<file path="config.mk">
export PLATFORM = asap7
export DESIGN_NAME = dp_ram_port_ctrl_flat
export DESIGN_NICKNAME = d
export VERILOG_FILES = /design/src/rtl/dp_ram_port_ctrl_if.sv /design/src/rtl/dp_ram_port_ctrl.sv /design/src/flat_wrapper.sv
export SDC_FILE = /design/constraint.sdc
export NUM_CORES = 1
export LEC_CHECK = 0
export BUFFER_PORTS_ARGS = -buffer_cell BUFx4_ASAP7_75t_R
export CAP_MARGIN = 20
export CORE_MARGIN = 2.5
export CORE_UTILIZATION = 40
export CORNER = BC
export CTS_BUF_LIST = BUFx16f_ASAP7_75t_R
export CTS_CLUSTER_DIAMETER = 15
export DETAILED_ROUTE_END_ITERATION = 7
export PLACE_DENSITY_LB_ADDON = 0.15
export REMOVE_ABC_BUFFERS = 1
export SYNTH_ARGS = -nofsm -noshare
export SYNTH_HDL_FRONTEND = slang
export SYNTH_SLANG_ARGS = --single-unit
</file>
<file path="constraint.sdc">
# times in ps, capacitances in fF
create_clock -name clk -period 270 [get_ports clk]
set_input_delay 54 -clock clk [delete_from_list [all_inputs] [get_ports clk]]
set_output_delay 54 -clock clk [all_outputs]
set_load 1 [all_outputs]
</file>
<file path="src/rtl/dp_ram_port_ctrl_if.sv">
// Request/response and RAM-port bundle for one port of the dual-ported block RAM.
// The slave modport is the controller's view; the master modport is the view of
// the logic that surrounds it (requester, consumer and the RAM port itself).
interface dp_ram_port_ctrl_if #(
    parameter int L2WIDTH = 3,
    parameter int L2SIZE  = 14
);
    localparam int AW = L2SIZE - L2WIDTH;
    localparam int DW = 8 << L2WIDTH;
    localparam int BW = 1 << L2WIDTH;

    logic          init_done;
    logic          req_valid;
    logic          req_ready;
    logic          req_wr;
    logic [AW-1:0] req_addr;
    logic [DW-1:0] req_wdata;
    logic [BW-1:0] req_bwe;
    logic          rsp_valid;
    logic          rsp_ready;
    logic [DW-1:0] rsp_rdata;
    logic [AW-1:0] ram_addr;
    logic [DW-1:0] ram_wr_data;
    logic [DW-1:0] ram_rd_data;
    logic          ram_enable;
    logic          ram_WE;
    logic [BW-1:0] ram_BWE;

    modport slave (
        output init_done, req_ready, rsp_valid, rsp_rdata,
        output ram_addr, ram_wr_data, ram_enable, ram_WE, ram_BWE,
        input  req_valid, req_wr, req_addr, req_wdata, req_bwe, rsp_ready,
        input  ram_rd_data
    );

    modport master (
        input  init_done, req_ready, rsp_valid, rsp_rdata,
        input  ram_addr, ram_wr_data, ram_enable, ram_WE, ram_BWE,
        output req_valid, req_wr, req_addr, req_wdata, req_bwe, rsp_ready,
        output ram_rd_data
    );
endinterface

</file>
<file path="src/rtl/dp_ram_port_ctrl.sv">
// One-port front end of the dual-ported block RAM: zero-fills the array after
// reset, then turns valid/ready requests into RAM port cycles. Read data is
// captured into a 2-entry response FIFO so a stalled consumer never loses data.
module dp_ram_port_ctrl #(
    parameter int                       L2WIDTH = 3,
    parameter int                       L2SIZE  = 14,
    parameter logic [(8<<L2WIDTH)-1:0]  FILL    = '0
) (
    input  logic              clk,
    input  logic              reset,
    dp_ram_port_ctrl_if.slave bus
);
    localparam int AW = L2SIZE - L2WIDTH;
    localparam int DW = 8 << L2WIDTH;
    localparam int BW = 1 << L2WIDTH;

    typedef enum logic [0:0] {
        ST_INIT = 1'b0,
        ST_RUN  = 1'b1
    } state_t;

    state_t        state_q;
    logic [AW-1:0] fill_addr_q;
    logic          init_done_q;
    logic          pending_q;      // a read was issued last cycle; its data is on ram_rd_data now
    logic [DW-1:0] buf_q [2];
    logic          wr_ptr_q;
    logic          rd_ptr_q;
    logic [1:0]    count_q;

    logic          pop_s;
    logic [2:0]    occ_s;          // buffer occupancy after this cycle, counting the in-flight read
    logic          req_ready_s;
    logic          accept_s;

    // Flow control: reads are only accepted when the FIFO can absorb every in-flight read.
    always_comb begin
        pop_s       = (count_q != 2'd0) && bus.rsp_ready;
        occ_s       = {1'b0, count_q} + {2'b00, pending_q} - {2'b00, pop_s};
        req_ready_s = 1'b0;
        if (reset) begin
            req_ready_s = 1'b0;
        end else if (state_q == ST_RUN) begin
            req_ready_s = bus.req_wr || (occ_s < 3'd2);
        end else begin
            req_ready_s = 1'b0;
        end
        accept_s = bus.req_valid && req_ready_s;
    end

    // RAM port mux: fill sweep during INIT, accepted request during RUN, idle otherwise.
    always_comb begin
        bus.ram_enable  = 1'b0;
        bus.ram_WE      = 1'b0;
        bus.ram_BWE     = {BW{1'b0}};
        bus.ram_addr    = {AW{1'b0}};
        bus.ram_wr_data = {DW{1'b0}};
        if (reset) begin
            bus.ram_enable = 1'b0;
        end else begin
            case (state_q)
                ST_INIT: begin
                    bus.ram_enable  = 1'b1;
                    bus.ram_WE      = 1'b1;
                    bus.ram_BWE     = {BW{1'b1}};
                    bus.ram_addr    = fill_addr_q;
                    bus.ram_wr_data = FILL;
                end
                ST_RUN: begin
                    if (accept_s) begin
                        bus.ram_enable  = 1'b1;
                        bus.ram_WE      = bus.req_wr;
                        bus.ram_BWE     = bus.req_wr ? bus.req_bwe : {BW{1'b0}};
                        bus.ram_addr    = bus.req_addr;
                        bus.ram_wr_data = bus.req_wdata;
                    end else begin
                        bus.ram_enable  = 1'b0;
                    end
                end
                default: begin
                    bus.ram_enable = 1'b0;
                end
            endcase
        end
    end

    // Control state: init sweep, read-pending flag and FIFO pointers/count.
    always_ff @(posedge clk) begin
        if (reset) begin
            state_q     <= ST_INIT;
            fill_addr_q <= {AW{1'b0}};
            init_done_q <= 1'b0;
            pending_q   <= 1'b0;
            wr_ptr_q    <= 1'b0;
            rd_ptr_q    <= 1'b0;
            count_q     <= 2'd0;
        end else begin
            case (state_q)
                ST_INIT: begin
                    fill_addr_q <= fill_addr_q + {{(AW-1){1'b0}}, 1'b1};
                    if (fill_addr_q == {AW{1'b1}}) begin
                        state_q     <= ST_RUN;
                        init_done_q <= 1'b1;
                    end
                end
                ST_RUN: begin
                    state_q <= ST_RUN;
                end
                default: begin
                    state_q <= ST_INIT;
                end
            endcase
            pending_q <= accept_s && !bus.req_wr;
            if (pending_q) begin
                wr_ptr_q <= ~wr_ptr_q;
            end
            if (pop_s) begin
                rd_ptr_q <= ~rd_ptr_q;
            end
            count_q <= count_q + {1'b0, pending_q} - {1'b0, pop_s};
        end
    end

    // Response storage: capture the RAM read data the cycle after the read was issued.
    always_ff @(posedge clk) begin
        if (!reset && pending_q) begin
            buf_q[wr_ptr_q] <= bus.ram_rd_data;
        end
    end

    assign bus.init_done = init_done_q;
    assign bus.req_ready = req_ready_s;
    assign bus.rsp_valid = (count_q != 2'd0);
    assign bus.rsp_rdata = buf_q[rd_ptr_q];
endmodule

</file>
<file path="src/flat_wrapper.sv">
// flat-port wrapper written by rule: the top's interface ports become plain ports
module dp_ram_port_ctrl_flat 
#(
    parameter int                       L2WIDTH = 3,
    parameter int                       L2SIZE  = 14,
    parameter logic [(8<<L2WIDTH)-1:0]  FILL    = '0
)
  (clk, reset, bus_init_done, bus_req_ready, bus_rsp_valid, bus_rsp_rdata, bus_ram_addr, bus_ram_wr_data, bus_ram_enable, bus_ram_WE, bus_ram_BWE, bus_req_valid, bus_req_wr, bus_req_addr, bus_req_wdata, bus_req_bwe, bus_rsp_ready, bus_ram_rd_data);
  dp_ram_port_ctrl_if #(.L2WIDTH(L2WIDTH), .L2SIZE(L2SIZE)) bus_i ();
  input  logic clk;
  input  logic reset;
  output wire logic [$bits(bus_i.init_done)-1:0] bus_init_done;
  output wire logic [$bits(bus_i.req_ready)-1:0] bus_req_ready;
  output wire logic [$bits(bus_i.rsp_valid)-1:0] bus_rsp_valid;
  output wire logic [$bits(bus_i.rsp_rdata)-1:0] bus_rsp_rdata;
  output wire logic [$bits(bus_i.ram_addr)-1:0] bus_ram_addr;
  output wire logic [$bits(bus_i.ram_wr_data)-1:0] bus_ram_wr_data;
  output wire logic [$bits(bus_i.ram_enable)-1:0] bus_ram_enable;
  output wire logic [$bits(bus_i.ram_WE)-1:0] bus_ram_WE;
  output wire logic [$bits(bus_i.ram_BWE)-1:0] bus_ram_BWE;
  input wire logic [$bits(bus_i.req_valid)-1:0] bus_req_valid;
  input wire logic [$bits(bus_i.req_wr)-1:0] bus_req_wr;
  input wire logic [$bits(bus_i.req_addr)-1:0] bus_req_addr;
  input wire logic [$bits(bus_i.req_wdata)-1:0] bus_req_wdata;
  input wire logic [$bits(bus_i.req_bwe)-1:0] bus_req_bwe;
  input wire logic [$bits(bus_i.rsp_ready)-1:0] bus_rsp_ready;
  input wire logic [$bits(bus_i.ram_rd_data)-1:0] bus_ram_rd_data;
  assign bus_init_done = bus_i.init_done;
  assign bus_req_ready = bus_i.req_ready;
  assign bus_rsp_valid = bus_i.rsp_valid;
  assign bus_rsp_rdata = bus_i.rsp_rdata;
  assign bus_ram_addr = bus_i.ram_addr;
  assign bus_ram_wr_data = bus_i.ram_wr_data;
  assign bus_ram_enable = bus_i.ram_enable;
  assign bus_ram_WE = bus_i.ram_WE;
  assign bus_ram_BWE = bus_i.ram_BWE;
  assign bus_i.req_valid = bus_req_valid;
  assign bus_i.req_wr = bus_req_wr;
  assign bus_i.req_addr = bus_req_addr;
  assign bus_i.req_wdata = bus_req_wdata;
  assign bus_i.req_bwe = bus_req_bwe;
  assign bus_i.rsp_ready = bus_rsp_ready;
  assign bus_i.ram_rd_data = bus_ram_rd_data;
  dp_ram_port_ctrl #(.L2WIDTH(L2WIDTH), .L2SIZE(L2SIZE), .FILL(FILL)) u_core (.clk(clk), .reset(reset), .bus(bus_i));
endmodule
</file>
==> results.sh, run 1 <==
export IMPL_synth_top_area_share_pct=42.59
export IMPL_drc_errors=0
export IMPL_cp_startpoint="u_core.count_q[1]$_SDFF_PP0_"
export IMPL_drv_cap=0
export IMPL_drt_iter0_drc=197
export IMPL_ys_top_cells_by_area="DFFHQNx1, AO21x1, NOR2x1"
export IMPL_fin_crit_ps=289.3
export IMPL_instances_no_fill=1251
export IMPL_yosysSeqAreaShare_pct=42.59
export IMPL_slew_violations=0
export IMPL_fin_ws_ps=-19.29
export IMPL_drive_above_1_share_pct=40.97
export IMPL_arrival_ps=235
export IMPL_status="finished with violations"
export IMPL_drt_m2_wl_um=968
export IMPL_clock_latency_ps=47
export IMPL_cts_tree="built"
export IMPL_dpl_cell_area_um2=133.4
export IMPL_route_m3_wl_um=1015
export IMPL_cts_root_buf="BUFx16f"
export IMPL_die_h_um=20.86
export IMPL_yosysWarningCount=1
export IMPL_syn_area_um2=100.6
export IMPL_worstReg2RegStart="u_core.pending_q$_SDFF_PP0_"
export IMPL_required_ps=216
export IMPL_syn_inst=826
export IMPL_coreArea_um2=247.8
export IMPL_ff2ff_path_depth=6
export IMPL_rows=58
export IMPL_stdcell_area_um2=142.5
export IMPL_dp_cells=1211
export IMPL_wire_per_inst_um=2.271
export IMPL_syn2layout_area_growth_pct=41.63
export IMPL_dpl_worst_slack_ps=-1.282
export IMPL_fmax_mhz=3457
export IMPL_hpwl_um=2257
export IMPL_post_route_period_util_pct=107.1
export IMPL_ys_ff_latch=147
export IMPL_power_switching_mw=0.4704
export IMPL_p_int_mw=1.633
export IMPL_synth_top_cell_by_area="DFFHQNx1"
export IMPL_hold_viol=0
export IMPL_h_tree_depth=4
export IMPL_die_w_um=20.86
export IMPL_path_max_fanout=6
export IMPL_cts_sinks=147
export IMPL_synth_cell_types=26
export IMPL_cts_path_max_buffers=2
export IMPL_io_buffers=303
export IMPL_violations="negative setup slack"
export IMPL_power_leakage_nw=110.9
export IMPL_power_density_mw_per_mm2=14760
export IMPL_vias_per_cell=6.170
export IMPL_ioPinCount=304
export IMPL_grt_max_degree=48
export IMPL_layout_nets=1274
export IMPL_clockPowerShare_pct=48.7
export IMPL_initial_core_util_pct=40.62
export IMPL_seq_power_share_pct=41.2
export IMPL_diodes=0
export IMPL_tightest_slew_ps=73.37
export IMPL_clkSlewWorstSetupHoldPaths_ps=10
export IMPL_critPathKind="reg -> out"
export IMPL_numCtsBuffers=17
export IMPL_max_slew_margin_pct=77.07
export IMPL_end_kind="output pin"
export IMPL_overflow=0
export IMPL_ant_nets=0
export IMPL_first_global_vias=7356
export IMPL_reg2reg_to="u_core.buf_q[1][27]$_DFFE_PP_"
export IMPL_grtUsageTotal_pct=7.800
export IMPL_pwr_share_comb_pct=10.1
export IMPL_rrSetupSlack_ps=82
export IMPL_clock_skew_ps=4.473
export IMPL_drtPass1Iterations=4
export IMPL_start_kind="register"
export IMPL_wl_um=2841
export IMPL_syn_area_per_cell_um2=0.1218
export IMPL_cp_endpoint="bus_ram_addr[5]"
export IMPL_p_sw_share_pct=22.36
export IMPL_wl_m4_um=658
export IMPL_grt_setup_unrepaired="yes"
export IMPL_ctsHoldBuffers=0
export IMPL_via_count=7719
export IMPL_min_path_type="in -> reg"
export IMPL_grt_pass1_wl_um=4237
export IMPL_min_delay_start="reset"
export IMPL_die_area_um2=435.2
export IMPL_setup_violations=77
export IMPL_place_congestion=0.5663
export IMPL_peakVddDrop_mv=8.100
[how the worst min path moves through the flow]
stage	to	cells after the start
6_report	u_core.bus.init_done$_SDFFE_PP0P_	2
3_5_place_dp	u_core.bus.init_done$_SDFFE_PP0P_	1
2_1_floorplan	u_core.bus.init_done$_SDFFE_PP0P_	1
3_3_place_gp	u_core.bus.init_done$_SDFFE_PP0P_	1
4_1_cts	u_core.bus.init_done$_SDFFE_PP0P_	2
5_1_grt	u_core.state_q$_SDFF_PP0_	2
[timing repair]
action,CTS,global route
pin swaps,13,1
setup buffers,3,2
gates cloned,3,0
setup endpoints to repair,85,77
gates resized for setup,39,31
[logic make-up (layout without fill, tap and decap cells)]
kind of cell / after synthesis / count (layout) / synth area share, %
compound gates: 228 / 229 / 21.51
xor+xnor: 5 / 5 / 0.7968
buf+inv: 147 / 455 / 8.938
simple gates: 299 / 299 / 26.16
flops: 147 / 147 / 42.59
[worst max-delay path: stages (launching register included)]
cell and delay [ps]:
DFFHQNx1 44, OA21x2 19, OR3x1 22, OA211x2 37, BUFx3 21, AO32x1 23
BUFx4 19
[routing by layer]
metal	GRT usage (%)	vias to the layer above
M7	0	-
M6	0	0
M5	3.763	6
M4	9.628	117
M3	11.70	465
M2	14.39	3840
M1	-	3291
[registers in the layout, indices dropped and copies added (netlist names), named ones only]
name and count:
u_core.fill_addr_q 11, u_core.count_q 2, u_core.wr_ptr_q 1, u_core.buf_q 128, u_core.state_q 1, u_core.pending_q 1, u_core.rd_ptr_q 1, u_core.bus.init_done 1
[synthesized netlist by cell type (all sizes together)]
library cell    n
AO21          139
AOI211          1
OA21           68
OA211           2
OR4             5
INV            81
XOR2            1
AND2            6
OR2             3
AO32           10
OR3             8
DFFHQN        147
NOR2          129
BUF            66
AND3           76
XNOR2           4
AO33            1
OR5             2
NAND2          70
AOI21           3
OAI21           4
[power groups by stage]
stage | clock (mW) | combinational (mW) | sequential [mW]
2_1_floorplan | 0 | 0.0740 | 0.889
3_3_place_gp | 0 | 0.213 | 0.890
3_5_place_dp | 0 | 0.213 | 0.890
4_1_cts | 1.04 | 0.215 | 0.867
5_1_grt | 1.07 | 0.223 | 0.866
6_report | 1.02 | 0.213 | 0.867
[stage by stage]
step	total power [mW]	TNS, ps	hold WS (ps)	utilization [%]
floorplan	0.9630	-36930	34.96	-
global placement	1.103	-1.780	40.50	53.85
detailed placement	1.104	-1.605	39.49	53.85
CTS	2.120	-1458	15.39	57.21
global route	2.154	-1412	17.33	57.53
finish	2.104	-866.2	19.35	57.53
[cell type report]
| type | count | area, um^2 |
|---|---|---|
| Fill cell | 1339 | 105.2 |
| Multi-Input combinational cell | 533 | 49.13 |
| Sequential cell | 147 | 42.89 |
| Timing Repair Buffer | 342 | 36.54 |
| Clock buffer | 18 | 5.774 |
| Inverter | 81 | 3.543 |
| Tap cell | 116 | 3.383 |
| Clock inverter | 14 | 1.283 |
[placed cells by master (no fill, tap or decap), drive strengths merged]
master / count
AND2: 6
AND3: 76
AO21: 139
AO32: 10
AO33: 1
AOI21: 3
AOI211: 1
BUF: 360
CKINVDC: 1
DFFHQN: 147
INV: 94
NAND2: 70
NOR2: 129
OA21: 68
OA211: 3
OAI21: 4
OR2: 3
OR3: 8
OR4: 5
OR5: 2
XNOR2: 4
XOR2: 1
No activity file was read; power rests on OpenSTA's default activity.
==> run 2: changes to the inputs <==
--- a/config.mk
+++ b/config.mk
@@ -7,8 +7,10 @@
 export LEC_CHECK = 0
 export BUFFER_PORTS_ARGS = -buffer_cell BUFx4_ASAP7_75t_R
 export CAP_MARGIN = 20
+export CELL_PAD_IN_SITES_DETAIL_PLACEMENT = 0
+export CELL_PAD_IN_SITES_GLOBAL_PLACEMENT = 1
 export CORE_MARGIN = 2.5
-export CORE_UTILIZATION = 40
+export CORE_UTILIZATION = 38
 export CORNER = BC
 export CTS_BUF_LIST = BUFx16f_ASAP7_75t_R
 export CTS_CLUSTER_DIAMETER = 15
==> results.sh, run 2 (synthesis results as in run 1) <==
export IMPL_status="finished with violations"
export IMPL_violations="negative setup slack"
export IMPL_numCtsBuffers=17
export IMPL_via_count=7843
export IMPL_layout_nets=1274
export IMPL_stdcell_area_um2=143.8
export IMPL_grt_setup_unrepaired="yes"
export IMPL_cp_endpoint="bus_ram_addr[8]"
export IMPL_fmax_mhz=3467
export IMPL_largestRegisters="u_core.buf_q: 128 flops, u_core.fill_addr_q: 11 flops, u_core.count_q: 2 flops"
export IMPL_fin_tns_setup_ps=-797.7
export IMPL_hold_depth=2
export IMPL_top_register="u_core.buf_q"
export IMPL_first_global_vias=7343
export IMPL_start_kind="register"
export IMPL_dpl_cell_area_um2=133.5
export IMPL_worstReg2RegStart="u_core.pending_q$_SDFF_PP0_"
export IMPL_rows=59
export IMPL_slew_violations=0
export IMPL_die_w_um=21.27
export IMPL_power_switching_mw=0.4679
export IMPL_vias_per_cell=6.259
export IMPL_post_route_period_util_pct=106.8
export IMPL_arrival_ps=234
export IMPL_final_cell_mix="BUFx4, DFFHQNx1, AO21x1"
export IMPL_seq_power_share_pct=40.1
export IMPL_path_max_fanout=6
export IMPL_clockPowerShare_pct=50.1
export IMPL_cts_sinks=147
export IMPL_clkSlewWorstSetupHoldPaths_ps=11
export IMPL_power_density_mw_per_mm2=15030
export IMPL_rrSetupSlack_ps=84
export IMPL_hold_viol=0
export IMPL_drtPass1Iterations=4
export IMPL_drv_cap=0
export IMPL_cts_path_max_buffers=2
export IMPL_syn2layout_area_growth_pct=42.88
export IMPL_grt_pass1_wl_um=4257
export IMPL_io_buffers=303
export IMPL_fin_ws_ps=-18.41
export IMPL_die_area_um2=452.6
export IMPL_tightest_slew_ps=104.9
export IMPL_cp_startpoint="u_core.pending_q$_SDFF_PP0_"
export IMPL_coreArea_um2=258.1
export IMPL_grt_max_degree=55
export IMPL_hpwl_um=2368
export IMPL_wl_um=2931
export IMPL_cts_tree="built"
export IMPL_setup_violations=84
export IMPL_ff2ff_path_depth=6
export IMPL_clock_latency_ps=51
export IMPL_largest_register_ffs=128
export IMPL_end_kind="output pin"
export IMPL_critPathKind="reg -> out"
export IMPL_drive_above_1_share_pct=41.15
export IMPL_place_congestion=0.5748
export IMPL_required_ps=216
export IMPL_mostFrequentLayoutCell="BUFx4"
export IMPL_drt_iter0_drc=176
export IMPL_drc_errors=0
export IMPL_dp_cells=1211
export IMPL_pwr_share_comb_pct=9.8
export IMPL_overflow=0
export IMPL_peakVddDrop_mv=9.028
export IMPL_cts_root_buf="BUFx16f"
export IMPL_die_h_um=21.27
export IMPL_diodes=0
export IMPL_max_slew_margin_pct=67.22
export IMPL_min_path_type="in -> reg"
export IMPL_clock_skew_ps=9.728
export IMPL_h_tree_depth=4
export IMPL_p_int_mw=1.694
export IMPL_fin_crit_ps=288.4
export IMPL_initial_core_util_pct=39.00
export IMPL_reg2reg_to="u_core.buf_q[0][3]$_DFFE_PP_"
export IMPL_wire_per_inst_um=2.339
export IMPL_instances_no_fill=1253
export IMPL_grtUsageTotal_pct=7.542
export IMPL_power_leakage_nw=113.4
export IMPL_ant_nets=0
export IMPL_ioPinCount=304
export IMPL_p_sw_share_pct=21.64
-- run 2: cell types whose count changed in the layout (fill, tap and decap cells not counted), moves of 2 or more --
| cell | delta |
|---|---|
| BUFx4f | +23 |
| BUFx4 | -19 |
| BUFx3 | -6 |
| BUFx12f | +2 |
| BUFx16f | +2 |
| NAND2x1 | -2 |
| NAND2x2 | +2 |
-- run 2: how the worst min path moves through the flow --
stage,from,to,slack (ps)
6_report,reset,u_core.state_q$_SDFF_PP0_,15
5_1_grt,reset,u_core.state_q$_SDFF_PP0_,15
3_3_place_gp,u_core.bus.init_done$_SDFFE_PP0P_,u_core.bus.init_done$_SDFFE_PP0P_,37
2_1_floorplan,u_core.bus.init_done$_SDFFE_PP0P_,u_core.bus.init_done$_SDFFE_PP0P_,35
3_5_place_dp,u_core.bus.init_done$_SDFFE_PP0P_,u_core.bus.init_done$_SDFFE_PP0P_,37
4_1_cts,reset,u_core.state_q$_SDFF_PP0_,16
-- run 2: cell type report --
type,count,area [um^2]
clock inverters,12,0.8894
well taps,118,3.441
fillers,1429,114.3
multi-input cells,532,49.13
repair buffers,343,37.49
inverters,81,3.543
clock buffers,20,6.415
flip-flops and latches,147,42.89
-- run 2: what timing repair did --
item,in CTS,in global routing
pin swaps,6,15
resized for setup,79,19
hold buffers,0,0
setup buffers,3,3
gates cloned,0,4
setup endpoints to repair,77,104
-- run 2: critical path, cell delays in order, from the launching register on --
cell and delay, ps:
DFFHQNx1 38, OA21x2 20, OR3x1 19, OA211x2 37, BUFx3 20, BUFx6f 12, AO32x1 22, BUFx4f 14
-- run 2: routing by layer --
metal | global-route usage (%) | vias up | wire length (um)
M5 | 3.718 | 0 | 210
M1 | - | 3288 | -
M4 | 9.204 | 124 | 638
M3 | 11.35 | 477 | 1069
M6 | 0 | 0 | 0
M7 | 0 | - | 0
M2 | 13.88 | 3954 | 1013
-- run 2: power by group through the flow --
stage                     Clock [mW]  Sequential [mW]  Combinational [mW]
after floorplan                    0            0.889              0.0740
after global placement             0            0.890               0.212
after detailed placement           0            0.890               0.212
after CTS                       1.09            0.867               0.213
after global routing            1.12            0.866               0.221
final                           1.08            0.867               0.212
-- run 2: through the flow --
| step | power (mW) | hold slack (ps) | util [%] | setup WS [ps] |
|---|---|---|---|---|
| after detailed placement | 1.103 | 36.90 | 51.73 | -1.996 |
| after global routing | 2.207 | 15.05 | 55.72 | -24.13 |
| final | 2.162 | 15.43 | 55.72 | -18.41 |
| after floorplan | 0.9630 | 34.96 | - | -205.6 |
| after CTS | 2.176 | 16.06 | 55.18 | -16.61 |
| after global placement | 1.102 | 36.89 | 51.73 | -3.281 |
==> run 3: changes to the inputs <==
--- a/config.mk
+++ b/config.mk
@@ -15,7 +15,7 @@
 export CTS_BUF_LIST = BUFx16f_ASAP7_75t_R
 export CTS_CLUSTER_DIAMETER = 15
 export DETAILED_ROUTE_END_ITERATION = 7
-export PLACE_DENSITY_LB_ADDON = 0.15
+export PLACE_DENSITY = 0.88
 export REMOVE_ABC_BUFFERS = 1
 export SYNTH_ARGS = -nofsm -noshare
 export SYNTH_HDL_FRONTEND = slang
==> results.sh, run 3 (synthesis results as in run 1) <==
export IMPL_status="finished with violations"
export IMPL_violations="negative setup slack"
export IMPL_seq_power_share_pct=39.0
export IMPL_drive_above_1_share_pct=40.90
export IMPL_top_register="u_core.buf_q"
export IMPL_mostFrequentLayoutCell="BUFx4"
export IMPL_tightest_slew_ps=98.24
export IMPL_power_density_mw_per_mm2=15420
export IMPL_die_area_um2=452.6
export IMPL_rrSetupSlack_ps=75
export IMPL_power_switching_mw=0.5088
export IMPL_fin_crit_ps=283.3
export IMPL_cts_tree="built"
export IMPL_cp_startpoint="u_core.pending_q$_SDFF_PP0_"
export IMPL_p_sw_share_pct=22.95
export IMPL_initial_core_util_pct=39.00
export IMPL_whs_endpoint="u_core.bus.init_done$_SDFFE_PP0P_"
export IMPL_end_kind="output pin"
export IMPL_pwr_share_comb_pct=9.6
export IMPL_fin_ws_ps=-13.27
export IMPL_setup_violations=75
export IMPL_drc_errors=0
export IMPL_stdcell_area_um2=143.7
export IMPL_hpwl_um=2348
export IMPL_vias_per_cell=6.231
export IMPL_syn2layout_area_growth_pct=42.78
export IMPL_cts_root_buf="BUFx16f"
export IMPL_ctsHoldBuffers=0
export IMPL_drv_cap=0
export IMPL_clockPowerShare_pct=51.4
export IMPL_cp_slowest_cell="OA211x2"
export IMPL_rows=59
export IMPL_nFillCells=1286
export IMPL_cts_sinks=147
export IMPL_largestRegisters="u_core.buf_q: 128 flops, u_core.fill_addr_q: 11 flops, u_core.count_q: 2 flops"
export IMPL_diodes=0
export IMPL_total_power_mw=2.216
export IMPL_grt_pass1_wl_um=4313
export IMPL_power_leakage_nw=111.2
export IMPL_start_kind="register"
export IMPL_hold_viol=0
export IMPL_place_congestion=0.6252
export IMPL_clkSlewWorstSetupHoldPaths_ps=11
export IMPL_fmax_mhz=3530
export IMPL_die_w_um=21.27
export IMPL_critPathTopFamily="compound AO/OA/AOI/OAI gates"
export IMPL_io_buffers=303
export IMPL_first_global_vias=7426
export IMPL_dpl_cell_area_um2=133.1
export IMPL_p_int_mw=1.708
export IMPL_min_path_type="in -> reg"
export IMPL_worstPathCellList="OA21x2 -> OR3x1 -> OA211x2 -> BUFx6f -> BUFx12f -> AND3x1 -> BUFx4f"
export IMPL_reg2reg_to="u_core.buf_q[0][16]$_DFFE_PP_"
export IMPL_multiInputGateArea_um2=49.24
export IMPL_post_route_period_util_pct=104.9
export IMPL_max_stage_delay_ps=40
export IMPL_instances_no_fill=1250
export IMPL_ioPinCount=304
export IMPL_wire_per_inst_um=2.344
export IMPL_slew_violations=0
export IMPL_min_delay_start="reset"
export IMPL_drt_iter0_drc=210
export IMPL_dp_cells=1208
export IMPL_wl_um=2930
export IMPL_final_cell_mix="BUFx4, DFFHQNx1, AO21x1"
export IMPL_ff2ff_path_depth=6
export IMPL_hold_depth=2
export IMPL_clock_skew_ps=4.874
export IMPL_grt_max_degree=55
export IMPL_grt_setup_unrepaired="yes"
export IMPL_via_count=7789
export IMPL_worstReg2RegStart="u_core.pending_q$_SDFF_PP0_"
export IMPL_die_h_um=21.27
export IMPL_grtUsageTotal_pct=7.637
export IMPL_path_max_fanout=6
export IMPL_largest_register_ffs=128
export IMPL_drtPass1Iterations=4
export IMPL_cts_path_max_buffers=2
export IMPL_layout_nets=1271
export IMPL_ant_nets=0
export IMPL_numCtsBuffers=17
export IMPL_required_ps=216
export IMPL_register_area_um2=42.89
export IMPL_coreArea_um2=258.1
export IMPL_arrival_ps=229
export IMPL_peakVddDrop_mv=7.810
export IMPL_cp_num_buf_inv=3
export IMPL_clock_latency_ps=49
export IMPL_h_tree_depth=4
export IMPL_max_slew_margin_pct=69.30
export IMPL_overflow=0
export IMPL_hold_slack_ps=17.36
export IMPL_critPathKind="reg -> out"
-- run 3: cell count changes in the layout (fill, tap and decap cells not counted), sizes merged --
cell / delta
INV: -3
BUF: -4
OA211: +1
CKINVDC: +3
-- run 3: cell type report --
cell class / count / area share [%]
multi-input combinational: 533 / 34.26
inverter: 81 / 2.466
timing repair buffer: 339 / 25.24
clock buffer: 20 / 4.464
sequential: 147 / 29.85
tap: 118 / 2.394
clock inverter: 12 / 1.319
-- run 3: per-layer routing --
metal / track usage (%) / wire, um / up-vias
M1: - / - / 3285
M6: 0 / 0 / 0
M4: 10.20 / 706 / 121
M3: 12.06 / 1102 / 485
M7: 0 / 0 / -
M5: 2.690 / 150 / 0
M2: 13.53 / 971 / 3898
-- run 3: repair_timing --
item / 4_1_cts / 5_1_grt
setup buffers: 2 / 1
endpoints found under the setup margin: 77 / 77
endpoints found under the hold margin: 0 / 0
pin swaps: 28 / 0
resized for setup: 69 / 5
gates cloned: 5 / 2
-- run 3: how the worst max path moves through the flow --
stage                     cells after the start  slack (ps)                      endpoint
after CTS                                     7         -17           bus_ram_wr_data[38]
after floorplan                               4        -206  u_core.buf_q[1][0]$_DFFE_PP_
after detailed placement                      8          -1           bus_ram_wr_data[53]
final                                         7         -13            bus_ram_wr_data[0]
after global placement                        8          -2           bus_ram_wr_data[53]
after global routing                          7         -19            bus_ram_wr_data[1]
-- run 3: power by group through the flow --
stage | combinational, mW | clock, mW | sequential, mW
floorplan | 0.0740 | 0 | 0.889
global placement | 0.213 | 0 | 0.890
detailed placement | 0.214 | 0 | 0.890
CTS | 0.215 | 1.15 | 0.866
global route | 0.223 | 1.18 | 0.865
finish | 0.213 | 1.14 | 0.865
-- run 3: stage by stage --
stage	util [%]	setup WS [ps]	setup TNS, ps
floorplan	-	-205.6	-36930
global placement	51.56	-1.787	-10.24
detailed placement	51.56	-1.403	-6.345
CTS	55.47	-16.62	-750.6
global route	55.68	-18.75	-970.8
finish	55.68	-13.27	-544.5
